===== src/rtl/axi_buf_slave_pkg.sv =====
// rtl/axi_buf_slave_pkg.sv - shared AXI response/burst encodings and FSM state types
package axi_buf_slave_pkg;

  typedef enum logic [1:0] {
    OKAY   = 2'b00,
    EXOKAY = 2'b01,
    SLVERR = 2'b10,
    DECERR = 2'b11
  } axi_resp_e;

  localparam logic [1:0] AXI_BURST_FIXED = 2'b00;
  localparam logic [1:0] AXI_BURST_INCR  = 2'b01;
  localparam logic [1:0] AXI_BURST_WRAP  = 2'b10;

  typedef enum logic [1:0] {
    W_IDLE = 2'b00,
    W_DATA = 2'b01,
    W_RESP = 2'b10
  } wr_state_e;

  typedef enum logic {
    R_IDLE = 1'b0,
    R_DATA = 1'b1
  } rd_state_e;

endpackage


===== src/rtl/axi_buf_slave_rd_fifo.sv =====
// rtl/axi_buf_slave_rd_fifo.sv - 2-entry read-return FIFO holding {data, resp, last}
module axi_rd_skid_fifo #(
  parameter int W = 131
) (
  input  logic         clk,
  input  logic         rst_n,
  input  logic         push,
  input  logic [W-1:0] push_data,
  input  logic         pop,
  output logic [W-1:0] head_data,
  output logic [1:0]   count
);

  logic [W-1:0] mem_q [2];
  logic [W-1:0] mem_d [2];
  logic         rd_ptr_q, rd_ptr_d;
  logic         wr_ptr_q, wr_ptr_d;
  logic [1:0]   count_q, count_d;

  // Callers never push when full or pop when empty.
  always_comb begin
    mem_d    = mem_q;
    rd_ptr_d = rd_ptr_q;
    wr_ptr_d = wr_ptr_q;
    count_d  = count_q + 2'(push) - 2'(pop);
    if (push) begin
      mem_d[wr_ptr_q] = push_data;
      wr_ptr_d        = ~wr_ptr_q;
    end
    if (pop) begin
      rd_ptr_d = ~rd_ptr_q;
    end
  end

  always_ff @(posedge clk or negedge rst_n) begin
    if (!rst_n) begin
      mem_q[0] <= '0;
      mem_q[1] <= '0;
      rd_ptr_q <= 1'b0;
      wr_ptr_q <= 1'b0;
      count_q  <= 2'd0;
    end else begin
      mem_q[0] <= mem_d[0];
      mem_q[1] <= mem_d[1];
      rd_ptr_q <= rd_ptr_d;
      wr_ptr_q <= wr_ptr_d;
      count_q  <= count_d;
    end
  end

  assign head_data = mem_q[rd_ptr_q];
  assign count     = count_q;

endmodule


===== src/rtl/axi_buf_slave.sv =====
// rtl/axi_buf_slave.sv - AXI4 subordinate converting read/write bursts into buffer word accesses
module axi_buf_slave
  import axi_buf_slave_pkg::*;
#(
  parameter int                    AXI_DATA_W = 128,
  parameter int                    AXI_ADDR_W = 40,
  parameter int                    BUF_ADDR_W = 18,
  parameter logic [AXI_ADDR_W-1:0] BASE_ADDR  = '0,
  parameter int                    DEPTH      = 2**18
) (
  input  logic                    clk,
  input  logic                    rst_n,
  input  logic [AXI_ADDR_W-1:0]   s_axi_awaddr,
  input  logic [7:0]              s_axi_awlen,
  input  logic [2:0]              s_axi_awsize,
  input  logic [1:0]              s_axi_awburst,
  input  logic                    s_axi_awvalid,
  output logic                    s_axi_awready,
  input  logic [AXI_DATA_W-1:0]   s_axi_wdata,
  input  logic [AXI_DATA_W/8-1:0] s_axi_wstrb,
  input  logic                    s_axi_wlast,
  input  logic                    s_axi_wvalid,
  output logic                    s_axi_wready,
  output logic [1:0]              s_axi_bresp,
  output logic                    s_axi_bvalid,
  input  logic                    s_axi_bready,
  input  logic [AXI_ADDR_W-1:0]   s_axi_araddr,
  input  logic [7:0]              s_axi_arlen,
  input  logic [2:0]              s_axi_arsize,
  input  logic [1:0]              s_axi_arburst,
  input  logic                    s_axi_arvalid,
  output logic                    s_axi_arready,
  output logic [AXI_DATA_W-1:0]   s_axi_rdata,
  output logic [1:0]              s_axi_rresp,
  output logic                    s_axi_rlast,
  output logic                    s_axi_rvalid,
  input  logic                    s_axi_rready,
  output logic                    buf_wr_en,
  output logic [BUF_ADDR_W-1:0]   buf_wr_addr,
  output logic [AXI_DATA_W-1:0]   buf_wr_data,
  output logic [AXI_DATA_W/8-1:0] buf_wr_strb,
  output logic                    buf_rd_en,
  output logic [BUF_ADDR_W-1:0]   buf_rd_addr,
  input  logic [AXI_DATA_W-1:0]   buf_rd_data
);

  localparam int                  BYTES     = AXI_DATA_W / 8;
  localparam int                  LSB       = $clog2(BYTES);
  localparam logic [2:0]          FULL_SIZE = 3'(LSB);
  localparam logic [AXI_ADDR_W:0] BASE_EXT  = {1'b0, BASE_ADDR};
  localparam logic [AXI_ADDR_W:0] DEPTH_EXT = (AXI_ADDR_W+1)'(DEPTH);
  localparam int                  FIFO_W    = AXI_DATA_W + 3;

  // Range arithmetic is one bit wider than the address so the window end never overflows.
  function automatic axi_resp_e classify(input logic [AXI_ADDR_W-1:0] addr,
                                         input logic [7:0]            len,
                                         input logic [2:0]            size,
                                         input logic [1:0]            burst);
    logic [AXI_ADDR_W:0] start_ext;
    logic [AXI_ADDR_W:0] word;
    logic [AXI_ADDR_W:0] span;
    start_ext = {1'b0, addr};
    word      = (start_ext - BASE_EXT) >> LSB;
    span      = (burst == AXI_BURST_FIXED) ? '0 : (AXI_ADDR_W+1)'(len);
    if (start_ext < BASE_EXT || (word + span) >= DEPTH_EXT) begin
      return DECERR;
    end
    if (size != FULL_SIZE || burst == AXI_BURST_WRAP || burst == 2'b11) begin
      return SLVERR;
    end
    return OKAY;
  endfunction

  function automatic logic [BUF_ADDR_W-1:0] word_index(input logic [AXI_ADDR_W-1:0] addr);
    return BUF_ADDR_W'(({1'b0, addr} - BASE_EXT) >> LSB);
  endfunction

  // Readies stay low until the first clock after reset release.
  logic run_q;
  always_ff @(posedge clk or negedge rst_n) begin
    if (!rst_n) run_q <= 1'b0;
    else        run_q <= 1'b1;
  end

  // ---------------- write path ----------------
  wr_state_e             w_state_q, w_state_d;
  logic [BUF_ADDR_W-1:0] w_addr_q, w_addr_d;
  logic [7:0]            w_len_q, w_len_d;
  logic [7:0]            w_cnt_q, w_cnt_d;
  logic                  w_fixed_q, w_fixed_d;
  axi_resp_e             w_err_q, w_err_d;
  logic                  w_last_bad_q, w_last_bad_d;
  axi_resp_e             b_resp_q, b_resp_d;
  axi_resp_e             aw_class;
  logic                  w_beat_last;
  logic                  w_last_bad_now;

  assign aw_class = classify(s_axi_awaddr, s_axi_awlen, s_axi_awsize, s_axi_awburst);

  always_comb begin
    w_state_d      = w_state_q;
    w_addr_d       = w_addr_q;
    w_len_d        = w_len_q;
    w_cnt_d        = w_cnt_q;
    w_fixed_d      = w_fixed_q;
    w_err_d        = w_err_q;
    w_last_bad_d   = w_last_bad_q;
    b_resp_d       = b_resp_q;
    s_axi_awready  = 1'b0;
    s_axi_wready   = 1'b0;
    s_axi_bvalid   = 1'b0;
    buf_wr_en      = 1'b0;
    w_beat_last    = (w_cnt_q == w_len_q);
    w_last_bad_now = w_last_bad_q | (s_axi_wlast != w_beat_last);
    case (w_state_q)
      W_IDLE: begin
        s_axi_awready = run_q;
        if (run_q && s_axi_awvalid) begin
          w_addr_d     = word_index(s_axi_awaddr);
          w_len_d      = s_axi_awlen;
          w_cnt_d      = 8'd0;
          w_fixed_d    = (s_axi_awburst == AXI_BURST_FIXED);
          w_err_d      = aw_class;
          w_last_bad_d = 1'b0;
          w_state_d    = W_DATA;
        end
      end
      W_DATA: begin
        s_axi_wready = 1'b1;
        if (s_axi_wvalid) begin
          buf_wr_en    = (w_err_q == OKAY);
          w_last_bad_d = w_last_bad_now;
          // The beat count, not WLAST, ends the burst; a WLAST mismatch only taints the response.
          if (w_beat_last) begin
            w_state_d = W_RESP;
            if (w_err_q != OKAY)     b_resp_d = w_err_q;
            else if (w_last_bad_now) b_resp_d = SLVERR;
            else                     b_resp_d = OKAY;
          end else begin
            w_cnt_d  = w_cnt_q + 8'd1;
            w_addr_d = w_addr_q + {{(BUF_ADDR_W-1){1'b0}}, ~w_fixed_q};
          end
        end
      end
      W_RESP: begin
        s_axi_bvalid = 1'b1;
        if (s_axi_bready) w_state_d = W_IDLE;
      end
      default: w_state_d = W_IDLE;
    endcase
  end

  always_ff @(posedge clk or negedge rst_n) begin
    if (!rst_n) begin
      w_state_q    <= W_IDLE;
      w_addr_q     <= '0;
      w_len_q      <= 8'd0;
      w_cnt_q      <= 8'd0;
      w_fixed_q    <= 1'b0;
      w_err_q      <= OKAY;
      w_last_bad_q <= 1'b0;
      b_resp_q     <= OKAY;
    end else begin
      w_state_q    <= w_state_d;
      w_addr_q     <= w_addr_d;
      w_len_q      <= w_len_d;
      w_cnt_q      <= w_cnt_d;
      w_fixed_q    <= w_fixed_d;
      w_err_q      <= w_err_d;
      w_last_bad_q <= w_last_bad_d;
      b_resp_q     <= b_resp_d;
    end
  end

  assign s_axi_bresp = b_resp_q;
  assign buf_wr_addr = w_addr_q;
  assign buf_wr_data = s_axi_wdata;
  assign buf_wr_strb = s_axi_wstrb;

  // ---------------- read path ----------------
  rd_state_e             r_state_q, r_state_d;
  logic [BUF_ADDR_W-1:0] r_addr_q, r_addr_d;
  logic [7:0]            r_len_q, r_len_d;
  logic [8:0]            r_issued_q, r_issued_d;
  logic                  r_fixed_q, r_fixed_d;
  axi_resp_e             r_err_q, r_err_d;
  logic                  inflight_q, inflight_d;
  logic                  inflight_last_q, inflight_last_d;
  axi_resp_e             ar_class;
  logic                  rd_issue;
  logic [2:0]            rd_occ;
  logic                  fifo_pop;
  logic [1:0]            fifo_count;
  logic [FIFO_W-1:0]     fifo_push_data;
  logic [FIFO_W-1:0]     fifo_head;
  logic [AXI_DATA_W-1:0] ret_data;

  assign ar_class = classify(s_axi_araddr, s_axi_arlen, s_axi_arsize, s_axi_arburst);
  assign fifo_pop = s_axi_rvalid && s_axi_rready;
  // Counting this cycle's pop as free space is what sustains one beat per cycle.
  assign rd_occ   = {1'b0, fifo_count} + {2'b00, inflight_q} - {2'b00, fifo_pop};
  assign rd_issue = (r_state_q == R_DATA) && (r_issued_q <= {1'b0, r_len_q}) && (rd_occ < 3'd2);

  always_comb begin
    r_state_d       = r_state_q;
    r_addr_d        = r_addr_q;
    r_len_d         = r_len_q;
    r_issued_d      = r_issued_q;
    r_fixed_d       = r_fixed_q;
    r_err_d         = r_err_q;
    inflight_d      = 1'b0;
    inflight_last_d = 1'b0;
    s_axi_arready   = 1'b0;
    case (r_state_q)
      R_IDLE: begin
        s_axi_arready = run_q;
        if (run_q && s_axi_arvalid) begin
          r_addr_d   = word_index(s_axi_araddr);
          r_len_d    = s_axi_arlen;
          r_issued_d = 9'd0;
          r_fixed_d  = (s_axi_arburst == AXI_BURST_FIXED);
          r_err_d    = ar_class;
          r_state_d  = R_DATA;
        end
      end
      R_DATA: begin
        if (rd_issue) begin
          inflight_d      = 1'b1;
          inflight_last_d = (r_issued_q == {1'b0, r_len_q});
          r_issued_d      = r_issued_q + 9'd1;
          r_addr_d        = r_addr_q + {{(BUF_ADDR_W-1){1'b0}}, ~r_fixed_q};
        end
        if (fifo_pop && s_axi_rlast) r_state_d = R_IDLE;
      end
      default: r_state_d = R_IDLE;
    endcase
  end

  always_ff @(posedge clk or negedge rst_n) begin
    if (!rst_n) begin
      r_state_q       <= R_IDLE;
      r_addr_q        <= '0;
      r_len_q         <= 8'd0;
      r_issued_q      <= 9'd0;
      r_fixed_q       <= 1'b0;
      r_err_q         <= OKAY;
      inflight_q      <= 1'b0;
      inflight_last_q <= 1'b0;
    end else begin
      r_state_q       <= r_state_d;
      r_addr_q        <= r_addr_d;
      r_len_q         <= r_len_d;
      r_issued_q      <= r_issued_d;
      r_fixed_q       <= r_fixed_d;
      r_err_q         <= r_err_d;
      inflight_q      <= inflight_d;
      inflight_last_q <= inflight_last_d;
    end
  end

  // Error bursts run the same slot pipeline but never touch the buffer and return zeros.
  assign buf_rd_en      = rd_issue && (r_err_q == OKAY);
  assign buf_rd_addr    = r_addr_q;
  assign ret_data       = (r_err_q == OKAY) ? buf_rd_data : '0;
  assign fifo_push_data = {ret_data, r_err_q, inflight_last_q};

  axi_rd_skid_fifo #(
    .W (FIFO_W)
  ) u_rd_fifo (
    .clk       (clk),
    .rst_n     (rst_n),
    .push      (inflight_q),
    .push_data (fifo_push_data),
    .pop       (fifo_pop),
    .head_data (fifo_head),
    .count     (fifo_count)
  );

  assign s_axi_rvalid = (fifo_count != 2'd0);
  assign s_axi_rdata  = fifo_head[FIFO_W-1:3];
  assign s_axi_rresp  = fifo_head[2:1];
  assign s_axi_rlast  = fifo_head[0];

endmodule


===== config.mk =====
export PLATFORM = asap7
export DESIGN_NAME = axi_buf_slave
export DESIGN_NICKNAME = d
export VERILOG_FILES = /design/src/rtl/axi_buf_slave_pkg.sv /design/src/rtl/axi_buf_slave_rd_fifo.sv /design/src/rtl/axi_buf_slave.sv
export SDC_FILE = /design/constraint.sdc
export NUM_CORES = 1
export LEC_CHECK = 0
export BUFFER_PORTS_ARGS = -buffer_cell BUFx4_ASAP7_75t_R
export CAP_MARGIN = 20
export CORE_MARGIN = 2.5
export CORE_UTILIZATION = 55
export CORNER = TC
export DETAILED_ROUTE_END_ITERATION = 7
export PLACE_DENSITY = 0.86
export SYNTH_ARGS = -nofsm -noshare
export SYNTH_HDL_FRONTEND = slang
export SYNTH_SLANG_ARGS = --single-unit
export TNS_END_PERCENT = 100

===== constraint.sdc =====
# times in ps, capacitances in fF
create_clock -name clk -period 685 [get_ports clk]
set_input_delay 0 -clock clk [delete_from_list [all_inputs] [get_ports clk]]
set_output_delay 0 -clock clk [all_outputs]
set_load 10 [all_outputs]

* Word level (Yosys, flattened, before mapping)
Cells that the tools add are included.
** Storage, ports and cells
- Register bits :: 350
- Input port bits :: 386
- Output and inout bits :: 320
- Word-level logic and storage cells :: 152
** Operators by class
- Add/sub/neg operators :: 10
- $lt $le $gt $ge :: 7
- Eq/ne operators :: 18
- Multiplexer cells :: 60
- Bitwise operators :: 8
- Reductions and logical operators :: 27
** Operator list (count)
- 2-to-1 mux 131 bit :: 4
- bitwise mux 262 bit :: 1
- demux 131 bit (select 1 bit) :: 1
- 2-to-1 mux 128 bit :: 1
- 2-to-1 mux 18 bit :: 5
- adder 36 x 8 -> 37 bit :: 2
- greater-or-equal comparator 37 x 19 -> 1 bit (second input constant) :: 2
- case mux 18 bit (2 select lines) :: 2
- 2-to-1 mux 8 bit :: 5
- adder 18 x 1 -> 18 bit :: 2
- 2-to-1 mux 2 bit :: 14
- 2-to-1 mux 1 bit :: 20
- 2-to-1 mux 9 bit :: 2
- case mux 9 bit (2 select lines) :: 1
- case mux 8 bit (2 select lines) :: 1
- != test 2 bit (second input constant) :: 6
- == test 2 bit (second input constant) :: 5
- zero test 2 bit :: 5
- adder 9 x 1 -> 9 bit (second input constant) :: 1
- == test 9 x 8 -> 1 bit :: 1
- less-or-equal comparator 9 x 8 -> 1 bit :: 1
- adder 8 x 1 -> 8 bit (second input constant) :: 1
- == test 8 bit :: 1
- logical AND 1 bit :: 8
- 21 further kinds :: 38

* Depth between registers and ports, before layout
Gate-level depths: netlist (run 1).
- Depth after elaboration :: 8
- Depth in mapped cells :: 11
- Mapped depth without buffers :: 10

* Cells and area by module
A second synthesis (run 1) with hierarchy kept.
** Unflattened totals
- Cells, all modules :: 2378
- Area total of the unflattened synthesis :: 311.545 um^2
** By module, submodules not included
- axi_rd_skid_fifo :: instances 1, cells an instance 1303, area each 189.365 um^2, seq. area each 100.835 um^2
- axi_buf_slave :: instances 1, cells an instance 1075, area each 122.180 um^2, seq. area each 31.843 um^2

* Worst setup path before layout (run 1)
Ideal clock, no wire load.
- Path kind :: register -> register
- Start :: reg r_addr_q[2], in the netlist buf_rd_addr[2]
- End :: reg r_addr_q[17], in the netlist buf_rd_addr[17]
- Setup time :: 18.9 ps
- Data arrival time :: 397.2 ps
- Required time :: 666.1 ps
- Setup slack :: 268.9 ps
- Cell stages (with the launch flop) :: 10
- Path buffers :: 0
- Clock period less this slack :: 416.1 ps
- Cell sequence :: DFFASRHQNx1 OR3x1 OR5x1 OR4x1 OR5x1 OR2x2 OR3x1 NOR2x1 AO32x1 AO21x2
** Between the ends
- Longest elaborated chain between the ends :: 3
** RTL lines
- from (decl) :: line axi_buf_slave.sv:182 : logic [BUF_ADDR_W-1:0] r_addr_q, r_addr_d;
- from (signal assigned) :: line axi_buf_slave.sv:251 : r_addr_q <= r_addr_d;
- adder 18 x 1 -> 18 bit :: line axi_buf_slave.sv:231 : r_addr_d = r_addr_q + {{(BUF_ADDR_W-1){1'b0}}, ~r_fixed_q};
- 2-to-1 mux 18 bit :: line axi_buf_slave.sv:227 : if (rd_issue) begin
- case mux 18 bit (2 select lines) :: line axi_buf_slave.sv:214 : case (r_state_q)
No other way between the ends. The select of a mux whose other input is x is not followed.
A chain may end at the register's enable or synchronous reset.

* Worst setup path in the final report (run 1)
- Start :: reg r_issued_q[4]
- End :: reg r_addr_q[2], in the netlist buf_rd_addr[2]
** Between the ends
- Longest elaborated chain between the ends :: 5
** RTL lines
- from (decl) :: line axi_buf_slave.sv:184 : logic [8:0] r_issued_q, r_issued_d;
- from (signal assigned) :: line axi_buf_slave.sv:253 : r_issued_q <= r_issued_d;
- less-or-equal comparator 9 x 8 -> 1 bit :: line axi_buf_slave.sv:202 : assign rd_issue = (r_state_q == R_DATA) && (r_issued_q <= {1'b0, r_len_q}) && (rd_occ < 3'd2);
- logical AND 1 bit (2 in a row) :: line axi_buf_slave.sv:202
- != test 2 x 1 -> 1 bit (no line)
- AND reduction 2 bit (no line)
No other way between the ends.

==> metrics.csv, run 1 <==
stage,metric,value,unit
run_status,status,"finished, violations left",
run_status,violations,slew limit,
clock_tree,cts_tree,built,
clock_tree,cts.path.max_buffers,3,
global_route,overflow,0,
setup_path,rr_worst_depth,11,
route,vias,30490,
setup_path,cp_slowest_cell,AO21x1,
setup_path,crit_chain,"XNOR2x2, OA211x2, OA21x2, OA31x2, OAI22x1, AO221x1, AO21x1, BUFx3, OA21x2, OAI22x1, BUFx2",
setup_path,critical_path_buf_inv_count,2,
setup_path,critical_path.top_delay_family,compound AO/OA/AOI/OAI gates,
setup_path,start_kind,flop,
clock_tree,htreeDepth,1,
worst_hold_path,hold_depth,0,
floorplanning,coreArea,531.7,µm²
placed_design,hpwl,5.652,mm
timing,hold_viol,0,
placed_design,io_buffers,409,
synth,ys_seq_area_share,44.61,%
timing,fin_crit,514.4,ps
floorplanning,start_util,55.94,%
setup_path,cpPeakStageDelay,106,ps
timing,finClkSkew,12.18,ps
worst_hold_path,min_from,s_axi_wdata[40],
route,via_per_inst,7.593,
floorplanning,ios,706,
cells_and_area,layout-drive-gt1-share,44.81,%
synth,ys_seq_elements,350,
route,drc,0,
route,first_pass_iters,6,
setup_path,r2r_end,buf_rd_addr[2],
clock_tree,cts_setup_buffers,0,
synth,ys_types,37,
timing,relSlewSlack,-22.13,%
floorplanning,fp.dieH,28.25,µm
global_route,grt_max_degree,153,
cells_and_area,stdcell_area,422.9,µm²
floorplanning,die_area,798.2,µm²
setup_path,end_kind,flop,
clock_tree,numCtsBuffers,21,
cells_and_area,final_cell_mix,"994 x BUFx2, 408 x BUFx4, 362 x INVx1",
global_route,grt_pass1_wl,13.90,mm
setup_path,r2r_slack,171,ps
setup_path,worst-path-max-fanout,25,
clock_tree,hold_buffers,606,
cells_and_area,mostFrequentLayoutCell,BUFx2,
route,first_iter_violations,1135,
pwr,power.density,6938,mW/mm²
cells_and_area,nNetsFinal,4216,
synth,synth.avg_cell_area,0.1279,µm²
worst_hold_path,min_path_type,input pin to primary output,
timing,slew_viol_final,98,
timing,clock.fmax,1944,MHz
route,wire_per_inst,2.764,µm
pwr,worst_ir_drop_vdd,6358,µV
synth,netlist_area,297.4,µm²
setup_path,cp.arrival,601,ps
setup_path,crit_required,772,ps
setup_path,path_class,flop to flop,
setup_path,r2r-start,r_issued_q[4],
global_route,grt_pass1_vias,24850,
placed_design,dpl_cell_area,340.5,µm²
cells_and_area,final_core_util,79.55,%
timing,setup_viol,0,
timing,rsz0062_at_grt,no,
placed_design,gp_congestion,0.5763,
clock_tree,clk_pin_slew,18,ps
pwr,fin_total_pwr,2.934,mW
cells_and_area,antenna_cells,0,
global_route,globalRouteTotalUtil,13.43,%
worst_hold_path,min_delay_worst_endpoint,buf_wr_data[40],
timing,tns,0,ps
timing,tightest_slew,390.8,ps
timing,fin_crit_sh,75.09,%
clock_tree,cts_num_sinks,350,
synth,synth_warnings,1,
floorplanning,rows,85,
cells_and_area,fillers,1611,
route,drtAntennaViolNets,0,
synth,syn-instance-count,2326,
floorplanning,die_w,28.25,µm
clock_tree,ctsRootBufferMaster,BUFx8,
clock_tree,clk_latency,96,ps
flow_run,max_cap_viol_count,0,
pwr,p_leak,354.9,nW
cells_and_area,area_delta_synth_final,42.21,%
route,wirelength,11.10,mm
==> Yosys cell counts <==
cell type,count,area (µm²)
AOI22x1,10,1.458
NAND3x1,10,1.604
OAI22x1,2,0.2916
AND2x2,26,2.274
AO31x2,1,0.2333
AO32x1,16,1.866
OA31x2,1,0.2187
AND5x1,13,1.516
OA33x2,1,0.1458
OR3x1,20,1.750
NOR2x1,47,4.112
OA21x2,168,17.15
OA211x2,14,1.633
OA22x2,2,0.2916
OR2x2,17,1.487
NOR3x1,2,0.3208
AO221x1,3,0.4374
AOI21x1,22,2.566
AO22x1,30,3.937
DFFASRHQNx1,350,132.7
BUFx2,288,21.00
AND3x1,306,26.77
OR5x1,5,0.5832
BUFx3,1,0.08748
NAND2x1,163,14.26
MAJx2,5,0.6561
AO21x1,337,29.48
AOI211x1,2,0.3499
XOR2x2,6,0.9623
INVx1,362,15.83
AND4x1,30,3.062
OA222x2,1,0.1750
TIEHIx1,1,0.04374
AO21x2,1,0.1021
OAI21x1,25,2.916
OR4x1,16,1.633
XNOR2x2,22,3.528
==> power by group <==
group / switching (mW) / internal (mW) / total (mW)
registers: 0.0834 / 0.488 / 0.571
logic: 1.17 / 0.725 / 1.90
clock network: 0.237 / 0.227 / 0.463
==> state kept, by name, indices dropped and copies added, names as in the netlist, 8 cells and up <==
signal           flops
u_rd_fifo.mem_q    262
w_cnt_q              8
w_len_q              8
buf_wr_addr         18
r_len_q              8
r_issued_q           9
buf_rd_addr         18
==> per-stage QoR <==
| stage | setup WS, ps | hold slack, ps | std cells |
|---|---|---|---|
| CTS | 181.5 | -55.56 | 3627 |
| detailed placement | 203.4 | 0.2052 | 2983 |
| floorplan | 268.9 | -21.16 | 2676 |
| global route | 157.5 | -0.7352 | 4015 |
| global placement | 210.7 | 0.2052 | 2983 |
| finish | 170.6 | 0.2046 | 4015 |
==> how the worst max path moves through the flow <==
stage | slack (ps) | cells past startpoint | startpoint | end
after global routing | 158 | 11 | r_issued_q[0] | buf_rd_addr[2]
after floorplan | 269 | 9 | buf_rd_addr[2] | buf_rd_addr[17]
after detailed placement | 203 | 10 | r_issued_q[0] | buf_rd_addr[0]
after global placement | 211 | 10 | r_issued_q[4] | buf_rd_addr[0]
final | 171 | 11 | r_issued_q[4] | buf_rd_addr[2]
after CTS | 181 | 11 | r_issued_q[4] | buf_rd_addr[2]
==> cells by family after synthesis <==
family | count (synthesis) | synth area share [%]
adder cells (fa/ha/maj) | 5 | 0.2206
flip-flops | 350 | 44.61
AO/OA/AOI/OAI | 636 | 21.27
XOR/XNOR | 28 | 1.510
AND/OR/NAND/NOR | 655 | 19.96
buffers and inverters | 651 | 12.41
other | 1 | 0.01471
==> area by class of cell <==
type	count	area [µm²]	area share, %
Clock buffer	27	7.071	1.672
Clock inverter	11	2.070	0.4895
Inverter	362	15.83	3.744
Multi-Input combinational cell	1324	127.8	30.21
Sequential cell	350	132.7	31.37
Tap cell	170	4.957	1.172
Tie cell	351	15.35	3.630
Timing Repair Buffer	1420	117.2	27.71
==> worst register-to-register path, stage delays in order, from the launching register on <==
cell         delay, ps
DFFASRHQNx1         80
XNOR2x2             45
OA211x2             40
OA21x2              22
OA31x2              25
OAI22x1             14
AO221x1             41
AO21x1             107
BUFx3               70
OA21x2              30
OAI22x1             11
BUFx2               21
==> metal layers <==
layer  vias to the layer above  track usage (%)  wire, µm
M7                           -           0.2595        24
M6                          20            1.735       114
M5                         160            3.716       704
M4                         671            7.621      2230
M3                        3996            26.81      5373
M2                       15410            26.59      2649
M1                       10230                -         -
Note: power is estimated with default switching activity, not from simulation.
==> run 2: changes to the inputs <==
Settings changed: CORE_UTILIZATION 55 to 48, PLACE_DENSITY 0.86 to 0.8.
Clock period 685 ps to 433 ps, I/O delays scaled along.
==> metrics.csv, run 2 (synthesis gave the netlist of run 1 again) <==
stage,metric,value,unit
route,wire_per_inst,2.541,µm
run_status,status,"complete, no violations",
placed_design,hpwl,6.004,mm
cells_and_area,antenna_cells,0,
pwr,fin_total_pwr,4.624,mW
setup_path,start_kind,flop,
cells_and_area,mostFrequentLayoutCell,BUFx2,
global_route,grt_pass1_vias,24830,
cells_and_area,largest_reg_flops,262,
clock_tree,numCtsBuffers,21,
clock_tree,clk_pin_slew,15,ps
pwr,worst_ir_drop_vdd,4378,µV
setup_path,worst-path-max-fanout,3,
floorplanning,die_area,893.5,µm²
pwr,power.internal,2.277,mW
global_route,grt_pass1_wl,13.67,mm
timing,finClkSkew,9.621,ps
timing,tightest_slew,241.0,ps
pwr,pwr-share-comb,64.3,%
clock_tree,ctsRootBufferMaster,BUFx8,
cells_and_area,layout-drive-gt1-share,44.93,%
setup_path,cp.arrival,489,ps
cells_and_area,multi_input_area,127.8,µm²
global_route,overflow,0,
timing,slew_viol_final,0,
setup_path,crit_required,501,ps
clock_tree,clk_latency,92,ps
timing,fin_crit_sh,97.21,%
route,drc,0,
setup_path,crit_chain,"OR3x1, OR5x1, OR4x1, OR5x1, OR2x2, OR3x1, NOR2x1, AO22x1, AO21x1",
worst_hold_path,min_path_type,input pin to primary output,
route,via_per_inst,7.247,
route,first_pass_iters,4,
route,vias,29240,
clock_tree,cts.path.max_buffers,3,
route,m2_length,2.702,mm
timing,clock.fmax,2376,MHz
placed_design,io_buffers,409,
pwr,power.density,10900,mW/mm²
cells_and_area,final_cell_mix,"965 x BUFx2, 408 x BUFx4, 362 x INVx1",
route,wl_m3,5.043,mm
route,first_iter_violations,867,
clock_tree,htreeDepth,1,
setup_path,cpPeakStageDelay,66,ps
route,drtAntennaViolNets,0,
cells_and_area,regMostFlops,u_rd_fifo.mem_q,
timing,rsz0062_at_grt,no,
global_route,grt_max_degree,98,
clock_tree,cts_tree,built,
route,wirelength,10.25,mm
cells_and_area,fillers,2337,
route,wl_m4,1.861,mm
clock_tree,cts_num_sinks,350,
cells_and_area,nNetsFinal,4225,
setup_path,path_class,flop to flop,
pwr,swShare,50.75,%
floorplanning,die_w,29.89,µm
timing,tns,0,ps
placed_design,gp_congestion,0.5779,
flow_run,max_cap_viol_count,0,
pwr,power_switching,2.347,mW
floorplanning,fp.dieH,29.89,µm
cells_and_area,regArea,132.7,µm²
global_route,globalRouteTotalUtil,11.72,%
timing,hold_viol,0,
pwr,p_leak,358.6,nW
route,dr.max_layer_used,M7,
setup_path,cp_slowest_cell,DFFASRHQNx1,
setup_path,end_kind,flop,
floorplanning,ios,706,
cells_and_area,area_delta_synth_final,42.60,%
timing,setup_viol,0,
pwr,p_clk_share,16.1,%
floorplanning,coreArea,610.3,µm²
timing,relSlewSlack,24.69,%
floorplanning,rows,91,
pwr,seq_power_share,19.6,%
timing,fin_crit,420.9,ps
floorplanning,start_util,48.73,%
## run 2: worst paths after layout
check / slack [ps] / startpoint / cells after the start / endpoint
max: 12 / buf_rd_addr[4] / 9 / buf_rd_addr[16]
min: 0.2 / s_axi_wdata[80] / 0 / buf_wr_data[80]
max reg2reg: 12 / buf_rd_addr[4] / 9 / buf_rd_addr[16]
min reg2reg: 59 / s_axi_bresp[1] / 1 / s_axi_bresp[1]
max in group asynchronous: 318 / rst_n / 6 / u_rd_fifo.mem_q[0]
min in group asynchronous: 20 / rst_n / 6 / u_rd_fifo.mem_q[182]
## run 2: cell type report
class / instances / share of cell area (%)
tap: 182 / 1.251
timing repair buffer: 1429 / 27.89
inverter: 362 / 3.734
clock inverter: 9 / 0.3335
sequential: 350 / 31.28
tie: 351 / 3.620
clock buffer: 28 / 1.760
multi-input combinational: 1324 / 30.13
## run 2: critical path: cells and delay by family (launching register included)
kind / cells / cell delay [ps]
AND/OR/NAND/NOR: 7 / 284
flip-flops: 1 / 66
AO/OA/AOI/OAI: 2 / 46
## run 2: power by group through the flow
| stage | clock (mW) | combinational (mW) | sequential [mW] |
|---|---|---|---|
| after floorplan | 0 | 2.19 | 0.890 |
| after global placement | 0 | 2.76 | 0.914 |
| after detailed placement | 0 | 2.78 | 0.917 |
| after CTS | 0.741 | 2.87 | 0.903 |
| after global routing | 0.771 | 3.05 | 0.913 |
| final | 0.743 | 2.98 | 0.906 |
## run 2: stage by stage
step | hold slack (ps) | cell area (µm²) | std cells | setup WS, ps | utilization, %
after floorplan | -21.16 | 312.7 | 2676 | 16.92 | -
after global placement | 0.2052 | 344.8 | 3034 | 28.21 | 56.50
after detailed placement | 0.2052 | 344.8 | 3034 | 21.40 | 56.50
after CTS | -54.42 | 398.7 | 3686 | 9.271 | 65.32
after global routing | -0.6339 | 424.1 | 4035 | 1.610 | 69.49
final | 0.2036 | 424.1 | 4035 | 12.09 | 69.49
## run 2: what timing repair did
action	CTS	global route
setup buffers	0	0
hold buffers	615	349
endpoints found under the hold margin	473	147
endpoints found under the setup margin	0	0
## run 2: per-layer routing
layer | up-vias | GRT usage (%)
M5 | 164 | 3.116
M2 | 15070 | 23.92
M7 | - | 0.02490
M6 | 8 | 1.356
M4 | 527 | 5.941
M1 | 10240 | -
M3 | 3229 | 23.62
